**src/rtl/dmni_mem_arbiter.sv**
```systemverilog
// rtl/dmni_mem_arbiter.sv - round-robin shared-memory arbiter for the DMNI requesters
// Optional per-grant burst limit: define DMNI_ARB_BURST_LIMIT_EN.

module dmni_mem_arbiter #(
  parameter int N_REQ     = 3,
  parameter int MAX_BURST = 16,
  localparam int OW       = (N_REQ > 1) ? $clog2(N_REQ) : 1
) (
  input  logic               clk_i,
  input  logic               rst_i,
  input  logic [N_REQ-1:0]   req_i,
  input  logic [N_REQ*4-1:0] we_i,
  input  logic [N_REQ*32-1:0] addr_i,
  input  logic [N_REQ*32-1:0] data_i,
  output logic [N_REQ-1:0]   gnt_o,
  output logic [N_REQ-1:0]   rvalid_o,
  output logic [31:0]        rdata_o,
  output logic [3:0]         mem_we_o,
  output logic [31:0]        mem_addr_o,
  output logic [31:0]        mem_data_o,
  input  logic [31:0]        mem_data_i,
  output logic [OW-1:0]      owner_o,
  output logic               busy_o
);

  typedef enum logic {IDLE, OWNED} state_t;

  state_t           state, state_n;
  logic [OW-1:0]    owner, owner_n;
  logic [OW-1:0]    last_owner, last_n;
  logic             rd_pend, rd_pend_n;
  logic [OW-1:0]    rd_idx;
  logic             beat;
  logic [N_REQ-1:0] others;

  logic [3:0]  we_arr   [N_REQ];
  logic [31:0] addr_arr [N_REQ];
  logic [31:0] data_arr [N_REQ];

`ifdef DMNI_ARB_BURST_LIMIT_EN
  localparam int BW = (MAX_BURST > 1) ? $clog2(MAX_BURST) : 1;
  logic [BW-1:0] beat_cnt, cnt_n;
`endif

  always_comb begin
    for (int k = 0; k < N_REQ; k++) begin
      we_arr[k]   = we_i[k*4 +: 4];
      addr_arr[k] = addr_i[k*32 +: 32];
      data_arr[k] = data_i[k*32 +: 32];
    end
  end

  // Walk from the farthest candidate to the nearest so the nearest one after 'last' wins.
  function automatic logic [OW-1:0] rr_pick(input logic [N_REQ-1:0] mask,
                                            input logic [OW-1:0]    last);
    logic [OW-1:0] pick;
    int            idx;
    pick = '0;
    for (int i = N_REQ; i >= 1; i--) begin
      idx = (int'(last) + i) % N_REQ;
      if (mask[OW'(idx)]) pick = OW'(idx);
    end
    return pick;
  endfunction

  always_comb begin
    state_n = state;
    owner_n = owner;
    last_n  = last_owner;
    beat    = 1'b0;
    others  = req_i;
    others[owner] = 1'b0;
`ifdef DMNI_ARB_BURST_LIMIT_EN
    cnt_n = beat_cnt;
`endif
    case (state)
      IDLE: begin
        if (|req_i) begin
          state_n = OWNED;
          owner_n = rr_pick(req_i, last_owner);
`ifdef DMNI_ARB_BURST_LIMIT_EN
          cnt_n = '0;
`endif
        end
      end
      OWNED: begin
        beat = req_i[owner];
        if (!beat) begin
          last_n = owner;
          if (|others) owner_n = rr_pick(others, owner);
          else         state_n = IDLE;
`ifdef DMNI_ARB_BURST_LIMIT_EN
          cnt_n = '0;
`endif
        end
`ifdef DMNI_ARB_BURST_LIMIT_EN
        else if (beat_cnt == BW'(MAX_BURST - 1)) begin
          // Last beat of the allowance: hand over only if someone else is waiting.
          cnt_n = '0;
          if (|others) begin
            last_n  = owner;
            owner_n = rr_pick(others, owner);
          end
        end else begin
          cnt_n = beat_cnt + 1'b1;
        end
`endif
      end
      default: state_n = IDLE;
    endcase
  end

  assign rd_pend_n = beat && (we_arr[owner] == 4'h0);

  always_ff @(posedge clk_i) begin
    if (rst_i) begin
      state      <= IDLE;
      owner      <= '0;
      last_owner <= OW'(N_REQ - 1);
      rd_pend    <= 1'b0;
      rd_idx     <= '0;
`ifdef DMNI_ARB_BURST_LIMIT_EN
      beat_cnt   <= '0;
`endif
    end else begin
      state      <= state_n;
      owner      <= owner_n;
      last_owner <= last_n;
      rd_pend    <= rd_pend_n;
      rd_idx     <= owner;
`ifdef DMNI_ARB_BURST_LIMIT_EN
      beat_cnt   <= cnt_n;
`endif
    end
  end

  // Outputs are forced to zero while reset is held, independent of register contents.
  always_comb begin
    gnt_o      = '0;
    rvalid_o   = '0;
    rdata_o    = '0;
    mem_we_o   = '0;
    mem_addr_o = '0;
    mem_data_o = '0;
    owner_o    = '0;
    busy_o     = 1'b0;
    if (!rst_i) begin
      busy_o  = (state == OWNED);
      owner_o = owner;
      if (beat) begin
        gnt_o[owner] = 1'b1;
        mem_we_o     = we_arr[owner];
        mem_addr_o   = addr_arr[owner];
        mem_data_o   = data_arr[owner];
      end
      if (rd_pend) begin
        rvalid_o[rd_idx] = 1'b1;
        rdata_o          = mem_data_i;
      end
    end
  end

endmodule
```
**config.mk**
```make
export PLATFORM = asap7
export DESIGN_NAME = dmni_mem_arbiter
export DESIGN_NICKNAME = d
export VERILOG_FILES = /design/src/rtl/dmni_mem_arbiter.sv
export SDC_FILE = /design/constraint.sdc
export NUM_CORES = 1
export LEC_CHECK = 0
export ABC_AREA = 1
export BUFFER_PORTS_ARGS = -buffer_cell BUFx2_ASAP7_75t_R
export CORE_MARGIN = 1
export CORE_UTILIZATION = 40
export CORNER = BC
export CTS_CLUSTER_DIAMETER = 40
export DETAILED_ROUTE_END_ITERATION = 6
export GPL_TIMING_DRIVEN = 0
export PLACE_DENSITY = 0.86
export SYNTH_ARGS = -nofsm -noshare
export SYNTH_HDL_FRONTEND = slang
export SYNTH_SLANG_ARGS = --single-unit
```
**constraint.sdc**
```tcl
# times in ps, capacitances in fF
create_clock -name clk_i -period 570 [get_ports clk_i]
set_input_delay 114 -clock clk_i [delete_from_list [all_inputs] [get_ports clk_i]]
set_output_delay 114 -clock clk_i [all_outputs]
set_load 3 [all_outputs]
```
* Word-level counts from Yosys, hierarchy flattened *
Cells that the tools add are included.

word-level totals
  bits in registers = 8
  bits of input ports = 241
  output and inout port bits = 109
  word-level logic and storage cells = 106

cells by class
  add/subtract/negate cells = 6
  div/mod/pow operators = 6
  magnitude comparators = 11
  equality and inequality tests = 3
  multiplexer cells = 62
  bitwise logic cells = 5
  reductions and logical operators = 8

operators with widths
  cell                   count
  $mux 32                10
  $mod 32x3->32 const B  6
  $bmux 32 s2            2
  $lt 2x4->1 const B     6
  $mux 1                 20
  $mux 2                 10
  $mux 4                 4
  $bmux 1 s2             7
  $add 2x2->3 const B    4
  $mux 3                 4
  $bmux 4 s2             1
  $add 2x1->3 const B    2
  $lt 2x3->1 const B     2
  $reduce_or 3->1        2
  $demux 1 s2            2
  $ge 2x1->1 const B     2
  $logic_not 4->1        1
  $ne 2x2->1 const B     2
  $pmux 2 s2             1
  $and 3x3->3            1
  $ge 3x3->1 const B     1
  $logic_and 1x1->1      3
  $not 2->3              1
  $not 3->3              1
  other kinds (5)        6

* Logic depth before layout (Yosys ltp) *
Gate-level depths: netlist of run 1.

  depth after elaboration = 15
  depth in mapped cells = 10
  gate-level depth less buffers = 8

* Worst setup path before layout of run 1 *
OpenSTA, ideal clock, no wires.

  kind = in2out
  from = input rst_i
  to = output mem_addr_o[17]
  arrival = 241.2 ps
  required time = 456.0 ps
  setup slack = 214.8 ps
  cell stages on the path = 6
  path buffers = 3
  cells stage by stage = BUFx2 > NOR2x1 > NAND2x2 > BUFx6f > BUFx12f > NOR2x2

between the ends
  longest elaborated chain between the ends = 1

ends and longest elaborated chain
  item         RTL line  text
  from (decl)  10        input logic rst_i,
  $mux 32      147       if (!rst_i) begin
  to (decl)    19        output logic [31:0] mem_addr_o,

Every way passes these cells.

* Worst setup path in the final report of run 1 *
  from = input req_i[1]
  to = output mem_addr_o[18]

between the ends
  longest elaborated chain between the ends = 5

ends and longest elaborated chain
  item                          RTL line  text
  from (decl)                   11        input logic [N_REQ-1:0] req_i,
  $bmux 1 s2                    87        beat = req_i[owner];
  $mux 1 (implied by the code)  87
  $mux 1                        76        case (state)
  $mux 32                       150       if (beat) begin
  $mux 32                       147

Every way passes these cells. The select of a mux whose other input is x is not followed.

==> results_dict.tcl, run 1 <==
set metrics [dict create \
    grt-ovfl-total 0 \
    switching_power_uw 86.86 \
    diodes 0 \
    yosys.area_share.simple 0.3976 \
    cts_tree "built" \
    ys_types 27 \
    rr_startpoint "owner[1]" \
    hold_viol 0 \
    min-delay-start "last_owner[1]" \
    detail_route.iter0.violations 63 \
    gp_congestion 0.5916 \
    max_freq_mhz 2508 \
    synth_seq_cells 8 \
    start_util 0.4127 \
    cts_buffers 3 \
    yosysTopAreaCellShare 0.1501 \
    rsz0062_at_grt "no" \
    skew_ps 1.102 \
    worstHoldPathType "reg -> reg" \
    swShare 0.4565 \
    first_global_vias 5304 \
    die_w_um 11.96 \
    insertion_delay_ps 28 \
    drc 0 \
    status "completed" \
    dpl.hpwl_um 1609 \
    worst_pin_slew_ps 56.10 \
    antenna_left 0 \
    place_area_um2 67.11 \
    maxSlewHeadroom 0.8247 \
    synthToLayoutAreaGrowth_pct 69.84 \
    holdPathEnd "last_owner[1]" \
    reg2reg_depth 9 \
    synthArstFlopShare 0 \
    cp-start-kind "primary input" \
    die_y_um 11.96 \
    num_vias 5145 \
    viasPerCell 6.504 \
    cts_root_buffer "BUFx2" \
    syn_area_um2 39.64 \
    required_ps 456 \
    synthXorXnorAreaFrac 0.004046 \
    finalSetupTns_ps 0 \
    grt_usage 0.1458 \
    rr_endpoint "rd_pend" \
    postCtsHoldBufs 0 \
    synth_area_leaders "NOR2x1 (15%), AO22x1 (13%), AOI21x1 (12%), AND2x2 (11%), AOI22x1 (6.6%)" \
    maxCapViolations 0 \
    synthAdderAreaFrac 0 \
    power_density_mw_per_mm2 2826 \
    layout_common_cells "BUFx2 (380), NOR2x1 (68), AND2x2 (52), AOI21x1 (41), AO22x1 (38)" \
    power_frac_clock 0.078 \
    io_pins 350 \
    vdd_drop_max_v 0.0009174 \
    final_max_slew_viol_count 0 \
    routed_wirelength_um 1798 \
    first_pass_iters 3 \
    yosys_warnings 1 \
    rows 36 \
    clock_path_buffers 2 \
    setup_viol 0 \
    drive_gt1_frac 0.6398 \
    critPathKind "in -> out" \
    synthCells 368 \
    grt_max_degree 11 \
    min_path_cells 3 \
    seqPwrFrac 0.123 \
    syn_avg_cell_area_um2 0.1077 \
    postCtsSetupBuffers 0 \
    synth_compound_area_frac 0.4469 \
    io_buffers 348 \
    grt_first_pass_wirelength_um 2616 \
    syn-num-nets 609 \
    core_um2 96.05 \
    arrival_ps 285 \
    synth_comb_area_leader "compound AO/OA/AOI/OAI gates" \
    yosysSeqAreaShare 0.05885 \
    die_area_um2 142.9 \
    cts_resized 0 \
    power.leakage_nw 40.94 \
    wl_per_cell_um 2.273 \
    synth_flop_cell "DFFHQNx1" \
    p_int_uw 103.4 \
    critPathMaxFanout 10 \
    nets 962 \
    ctsHtreeMaxLevel 1 \
    synth_area_leader_cell "NOR2x1" \
    period_share 0.6995 \
    power_frac_comb 0.799 \
    end_kind "output port" \
    clock-sinks 8 \
    path_clk_slew_ps 12 \
    period_minus_slack_ps 398.7 \
    final_common_cell "BUFx2" \
    final_area_um2 67.33 \
    reg2reg_slack_ps 376 \
]
## how the worst max path moves through the flow
stage / to / slack (ps) / cells past startpoint / from
2_1_floorplan: mem_addr_o[17] / 215 / 6 / rst_i
3_3_place_gp: mem_addr_o[21] / 176 / 10 / req_i[1]
3_5_place_dp: mem_addr_o[18] / 174 / 10 / req_i[1]
4_1_cts: mem_addr_o[18] / 174 / 10 / req_i[1]
5_1_grt: mem_addr_o[25] / 166 / 10 / req_i[1]
6_report: mem_addr_o[18] / 171 / 10 / req_i[1]
## cell type report
type                    count  area [um^2]
fillers                   516        28.72
inverters                  12       0.5978
multi-input cells         311        33.64
clock buffers               3       0.2187
repair buffers            348        25.37
flip-flops and latches      8        2.333
well taps                  72        2.100
plain buffers              37        3.076
## per-layer routing
layer	up-vias	track usage	wire length, um
M1	2002	-	-
M4	166	0.09347	344
M2	2451	0.2667	513
M7	-	0	0
M5	0	0.05896	171
M3	526	0.2956	769
M6	0	0	0
## flip-flops by register name, summed over array words and instances, names as in the netlist
signal	count
rd_pend	1
owner	2
state	1
last_owner	2
rd_idx	2
## critical path: stages
cell	delay (ps)
BUFx2	13
INVx1	14
NOR2x1	11
OAI21x1	17
NAND2x2	18
NAND2x2	20
BUFx6f	21
BUFx12f	19
NOR2x2	10
BUFx2	18
## per-stage QoR
step | power [mW] | instances | hold slack (ps) | setup slack, ps | util
after floorplan | 0.1197 | 368 | 49.68 | 214.8 | -
after global placement | 0.1737 | 788 | 51.50 | 176.4 | 0.6987
after detailed placement | 0.1758 | 788 | 52.76 | 174.4 | 0.6987
after CTS | 0.1902 | 791 | 53.31 | 174.4 | 0.7010
after global routing | 0.1977 | 791 | 55.62 | 165.5 | 0.7010
final | 0.1903 | 791 | 53.13 | 171.3 | 0.7010
## logic make-up after synthesis
group / Yosys count
xor gates and xnor gates: 1
DFF: 8
buffers and inverters: 49
AOI/OAI and AO/OA: 140
and+or+nand+nor: 170
## synth_stat cells (2+ instances only)
cell	n
AO21x1	21
NOR2x2	10
BUFx2	29
NAND2x2	4
NAND2x1	9
OAI21x1	7
AOI211x1	4
DFFHQNx1	8
AO22x1	38
AOI21x1	41
AND2x2	52
AOI22x1	18
AOI221x1	8
NOR2x1	68
AND3x1	25
INVx1	10
OA211x2	2
BUFx3	5
## power groups by stage
stage,combinational [mW],clock (mW),sequential [mW]
floorplan,0.0958,0,0.0240
finish,0.152,0.0148,0.0234
detailed placement,0.152,0,0.0241
global placement,0.150,0,0.0240
global route,0.158,0.0158,0.0234
CTS,0.152,0.0147,0.0234
(Power assumes the default switching activity.)
==> run 2: changes to the inputs <==
--- a/config.mk
+++ b/config.mk
@@ -5,15 +5,15 @@
 export SDC_FILE = /design/constraint.sdc
 export NUM_CORES = 1
 export LEC_CHECK = 0
-export ABC_AREA = 1
+export ABC_AREA = 0
 export BUFFER_PORTS_ARGS = -buffer_cell BUFx2_ASAP7_75t_R
 export CORE_MARGIN = 1
-export CORE_UTILIZATION = 40
+export CORE_UTILIZATION = 33
 export CORNER = BC
 export CTS_CLUSTER_DIAMETER = 40
 export DETAILED_ROUTE_END_ITERATION = 6
 export GPL_TIMING_DRIVEN = 0
-export PLACE_DENSITY = 0.86
+export PLACE_DENSITY = 0.78
 export SYNTH_ARGS = -nofsm -noshare
 export SYNTH_HDL_FRONTEND = slang
 export SYNTH_SLANG_ARGS = --single-unit
==> constraint.sdc (replaced) <==
# times in ps, capacitances in fF
create_clock -name clk_i -period 338 [get_ports clk_i]
set_input_delay 67.6 -clock clk_i [delete_from_list [all_inputs] [get_ports clk_i]]
set_output_delay 67.6 -clock clk_i [all_outputs]
set_load 3 [all_outputs]
==> results_dict.tcl, run 2 <==
set metrics [dict create \
    worst_pin_slew_ps 42.74 \
    reg2reg_slack_ps 149 \
    p_int_uw 194.6 \
    layout_common_cells "BUFx2 (375), AND2x2 (100), AO22x1 (83), AO21x1 (56), AND2x4 (20)" \
    nets 941 \
    yosysMostFrequentCell "AND2x2" \
    start_util 0.3335 \
    cts_resized 0 \
    syn_area_um2 37.16 \
    synth_area_leaders "AO22x1 (29%), AND2x2 (24%), AO21x1 (13%), AND2x4 (7.8%), DFFHQNx1 (6.3%)" \
    num_vias 4994 \
    antenna_left 0 \
    cts_root_buffer "BUFx2" \
    wl_per_cell_um 2.162 \
    grt_usage 0.1206 \
    synth_area_leader_cell "AO22x1" \
    synthToLayoutAreaGrowth_pct 74.97 \
    power.leakage_nw 44.05 \
    cpPeakStageDelay_ps 27 \
    drc 0 \
    required_ps 270 \
    core_um2 111.5 \
    cts_buffers 3 \
    power_density_mw_per_mm2 4748 \
    detail_route.iter0.violations 110 \
    clock-sinks 8 \
    drive_gt1_frac 0.7407 \
    finalSetupTns_ps 0 \
    viasPerCell 6.436 \
    io_pins 350 \
    rsz0062_at_grt "no" \
    critPathMaxFanout 10 \
    yosysTopAreaCellShare 0.2931 \
    power_frac_clock 0.079 \
    vdd_drop_max_v 0.001584 \
    synth_flop_cell "DFFHQNx1" \
    routed_wirelength_um 1678 \
    period_share 0.8724 \
    synthTopCellsByCount "AND2x2 (100), AO22x1 (83), AO21x1 (56), BUFx2 (24), AND2x4 (20)" \
    filler_cell_count 642 \
    swShare 0.3694 \
    die_area_um2 159.1 \
    cts_tree "built" \
    rows 39 \
    ctsHtreeMaxLevel 1 \
    synth_seq_cells 8 \
    crit_chain "BUFx2, AND2x2, AO21x2, AO21x2, BUFx6f, BUFx12f, AND2x4, BUFx2" \
    clock_path_buffers 2 \
    yosys_warnings 1 \
    dpl.hpwl_um 1497 \
    ys_types 28 \
    top_regs "last_owner: 2 flops, owner: 2 flops, rd_idx: 2 flops" \
    arrival_ps 227 \
    grt_first_pass_wirelength_um 2512 \
    switching_power_uw 114.0 \
    crit_family "buffers and inverters" \
    syn-num-nets 588 \
    period_minus_slack_ps 294.9 \
    grt_max_degree 11 \
    grt-ovfl-total 0 \
    cp-start-kind "primary input" \
    final_area_um2 65.03 \
    postCtsSetupBuffers 0 \
    maxCapViolations 0 \
    diodes 0 \
    synthArstFlopShare 0 \
    die_y_um 12.61 \
    worst-path-buf-inv 4 \
    setup_viol 0 \
    cpMaxStageDelayCell "AO21x2" \
    worstHoldPathType "reg -> reg" \
    end_kind "output port" \
    gp_congestion 0.5890 \
    io_buffers 348 \
    synthCells 347 \
    status "completed" \
    power_frac_comb 0.784 \
    postCtsHoldBufs 0 \
    insertion_delay_ps 28 \
    first_global_vias 5103 \
    skew_ps 1.782 \
    seqPwrFrac 0.137 \
    max_freq_mhz 3391 \
    path_clk_slew_ps 11 \
    critPathKind "in -> out" \
    die_w_um 12.61 \
    first_pass_iters 4 \
    place_area_um2 64.81 \
    syn_avg_cell_area_um2 0.1071 \
    yosysSeqAreaShare 0.06277 \
    final_max_slew_viol_count 0 \
    final_common_cell "BUFx2" \
    hold_viol 0 \
    maxSlewHeadroom 0.8664 \
]
[run 2: cell type report]
type	count	area, um^2	area share
clock buffer	3	0.2187	0.003363
buffer	36	3.295	0.05067
timing repair buffer	348	25.37	0.3901
sequential	8	2.333	0.03587
multi-input combinational	292	31.03	0.4771
inverter	11	0.5103	0.007848
tap	78	2.274	0.03498
[run 2: cells by family after synthesis]
family                 share of synthesized area
buffers and inverters                     0.1024
and+or+nand+nor                           0.3676
DFF                                      0.06277
AOI/OAI and AO/OA                         0.4672
[run 2: per-layer routing]
metal,GRT usage,wire length [um]
M3,0.2206,704
M7,0,0
M6,0,0
M2,0.2371,530
M4,0.06389,257
M5,0.07594,185
[run 2: worst paths after layout]
path | start | to | depth (start not counted)
min reg2reg | owner[1] | rd_idx[1] | 1
max | req_i[0] | mem_addr_o[27] | 8
max reg2reg | owner[1] | rd_pend | 6
min | owner[1] | rd_idx[1] | 1
[run 2: power by group through the flow]
stage          clock [mW]  combinational (mW)  sequential [mW]
2_1_floorplan           0               0.151           0.0429
3_3_place_gp            0               0.239           0.0432
3_5_place_dp            0               0.243           0.0433
4_1_cts            0.0245               0.243           0.0422
5_1_grt            0.0262               0.253           0.0424
6_report           0.0245               0.242           0.0422
[run 2: through the flow]
| step | util | power [mW] | instances | hold slack, ps | worst slack, ps |
|---|---|---|---|---|---|
| 6_report | 0.5835 | 0.3087 | 776 | 46.57 | 43.14 |
| 5_1_grt | 0.5835 | 0.3212 | 776 | 46.82 | 35.97 |
| 4_1_cts | 0.5835 | 0.3096 | 776 | 46.25 | 44.17 |
| 3_5_place_dp | 0.5815 | 0.2858 | 773 | 46.36 | 44.23 |
| 3_3_place_gp | 0.5815 | 0.2826 | 773 | 45.81 | 45.44 |
| 2_1_floorplan | - | 0.1939 | 347 | 48.01 | 83.95 |
==> run 3: changes to the inputs <==
--- a/config.mk
+++ b/config.mk
@@ -6,14 +6,14 @@
 export NUM_CORES = 1
 export LEC_CHECK = 0
 export ABC_AREA = 0
-export BUFFER_PORTS_ARGS = -buffer_cell BUFx2_ASAP7_75t_R
+export BUFFER_PORTS_ARGS = -buffer_cell BUFx3_ASAP7_75t_R
 export CORE_MARGIN = 1
-export CORE_UTILIZATION = 33
+export CORE_UTILIZATION = 36
 export CORNER = BC
 export CTS_CLUSTER_DIAMETER = 40
 export DETAILED_ROUTE_END_ITERATION = 6
 export GPL_TIMING_DRIVEN = 0
-export PLACE_DENSITY = 0.78
+export PLACE_DENSITY = 0.8
 export SYNTH_ARGS = -nofsm -noshare
 export SYNTH_HDL_FRONTEND = slang
 export SYNTH_SLANG_ARGS = --single-unit
==> constraint.sdc (replaced) <==
# times in ps, capacitances in fF
create_clock -name clk_i -period 310 [get_ports clk_i]
set_input_delay 62 -clock clk_i [delete_from_list [all_inputs] [get_ports clk_i]]
set_output_delay 62 -clock clk_i [all_outputs]
set_load 3 [all_outputs]
==> results_dict.tcl, run 3 (same netlist as run 2, synthesis figures left out) <==
set metrics [dict create \
    status "completed" \
    end_kind "output port" \
    grt-ovfl-total 0 \
    routed_wirelength_um 1745 \
    rows 37 \
    final_max_slew_viol_count 0 \
    max_freq_mhz 3499 \
    cts_root_buffer "BUFx2" \
    num_vias 5069 \
    seqPwrFrac 0.126 \
    arrival_ps 224 \
    period_minus_slack_ps 285.8 \
    power_density_mw_per_mm2 5248 \
    cts_buffers 3 \
    top_regs "last_owner: 2 flops, owner: 2 flops, rd_idx: 2 flops" \
    clock_path_buffers 2 \
    postCtsHoldBufs 0 \
    critPathMaxFanout 10 \
    critical_path.startpoint "state" \
    min-delay-start "rst_i" \
    synthToLayoutAreaGrowth_pct 88.31 \
    nets 941 \
    worstHoldPathType "in -> reg" \
    p_int_uw 241.7 \
    skew_ps 1.269 \
    cts_tree "built" \
    dpl.hpwl_um 1553 \
    required_ps 248 \
    finalSetupTns_ps 0 \
    die_y_um 12.16 \
    die_w_um 12.16 \
    drt-m2-wl_um 532 \
    power_uw 367.3 \
    io_buffers 348 \
    swShare 0.3417 \
    viasPerCell 6.566 \
    dr_wl_m4_um 268 \
    die_area_um2 147.9 \
    first_pass_iters 3 \
    rsz0062_at_grt "no" \
    power_frac_comb 0.802 \
    dp.cells 769 \
    drive_gt1_frac 0.7407 \
    setup_viol 0 \
    grt_max_degree 11 \
    cpMaxStageDelayCell "DFFHQNx1" \
    grt_usage 0.1371 \
    cts_resized 0 \
    wl_m3_um 722 \
    switching_power_uw 125.5 \
    clock-sinks 8 \
    power.leakage_nw 52.79 \
    reg2reg_depth 6 \
    vdd_drop_max_v 0.001737 \
    maxSlewHeadroom 0.8626 \
    insertion_delay_ps 28 \
    core_um2 100.9 \
    ctsHtreeMaxLevel 1 \
    critPathKind "reg -> out" \
    min_path_cells 2 \
    power_frac_clock 0.072 \
    period_share 0.9218 \
    grt_first_pass_wirelength_um 2622 \
    detail_route.iter0.violations 76 \
    fin_cells 772 \
    cpPeakStageDelay_ps 53 \
    crit_chain "INVx1, AND3x2, AO21x2, BUFx6f, BUFx12f, AND2x4, BUFx3" \
    maxCapViolations 0 \
    path_clk_slew_ps 11 \
    antenna_left 0 \
    rr_startpoint "owner[1]" \
    cp-start-kind "flop" \
    worst_pin_slew_ps 43.98 \
    first_global_vias 5344 \
    drc 0 \
    final_common_cell "BUFx3" \
    diodes 0 \
    io_pins 350 \
    hold_viol 0 \
    postCtsSetupBuffers 0 \
    start_util 0.3684 \
    wl_per_cell_um 2.260 \
    gp_congestion 0.6267 \
    layout_common_cells "BUFx3 (355), AND2x2 (100), AO22x1 (83), AO21x1 (56), BUFx2 (27)" \
]
run 3: worst max-delay path, delay by kind of cell (launching register included):
family / cells / cell delay [ps]
DFF: 1 / 53
buffers and inverters: 4 / 72
AOI/OAI and AO/OA: 1 / 20
and+or+nand+nor: 2 / 46
run 3: power groups by stage:
stage                     clock network (mW)  registers [mW]  logic [mW]
after detailed placement                   0          0.0472       0.294
after global placement                     0          0.0471       0.291
after floorplan                            0          0.0468       0.165
final                                 0.0265          0.0462       0.295
after CTS                             0.0259          0.0461       0.295
after global routing                  0.0279          0.0462       0.306
run 3: worst paths after layout:
kind                                    end  slack [ps]
worst max-delay path            mem_we_o[0]          24
worst min-delay path                  state          43
worst max register to register      rd_pend         122
worst min register to register    rd_idx[1]          46
run 3: routing by layer:
layer,share of wire,GRT usage
M7,0,0
M6,0,0
M5,0.13,0.09477
M4,0.15,0.07632
M3,0.41,0.2532
M2,0.30,0.2562
run 3: area by class of cell:
cell class | instances | area (um^2)
plain buffers | 36 | 3.295
clock buffers | 3 | 0.2187
fillers | 596 | 30.90
inverters | 11 | 0.5103
multi-input cells | 292 | 31.03
flip-flops and latches | 8 | 2.333
well taps | 74 | 2.158
repair buffers | 348 | 30.44
run 3: per-stage QoR:
step,util,hold slack [ps],setup slack [ps],area (um^2)
6_report,0.6937,42.53,24.23,69.98
5_1_grt,0.6937,42.20,17.95,69.98
4_1_cts,0.6937,42.15,25.87,69.98
3_5_place_dp,0.6916,46.48,34.71,69.77
3_3_place_gp,0.6916,46.07,34.62,69.77
2_1_floorplan,-,48.01,67.15,37.16
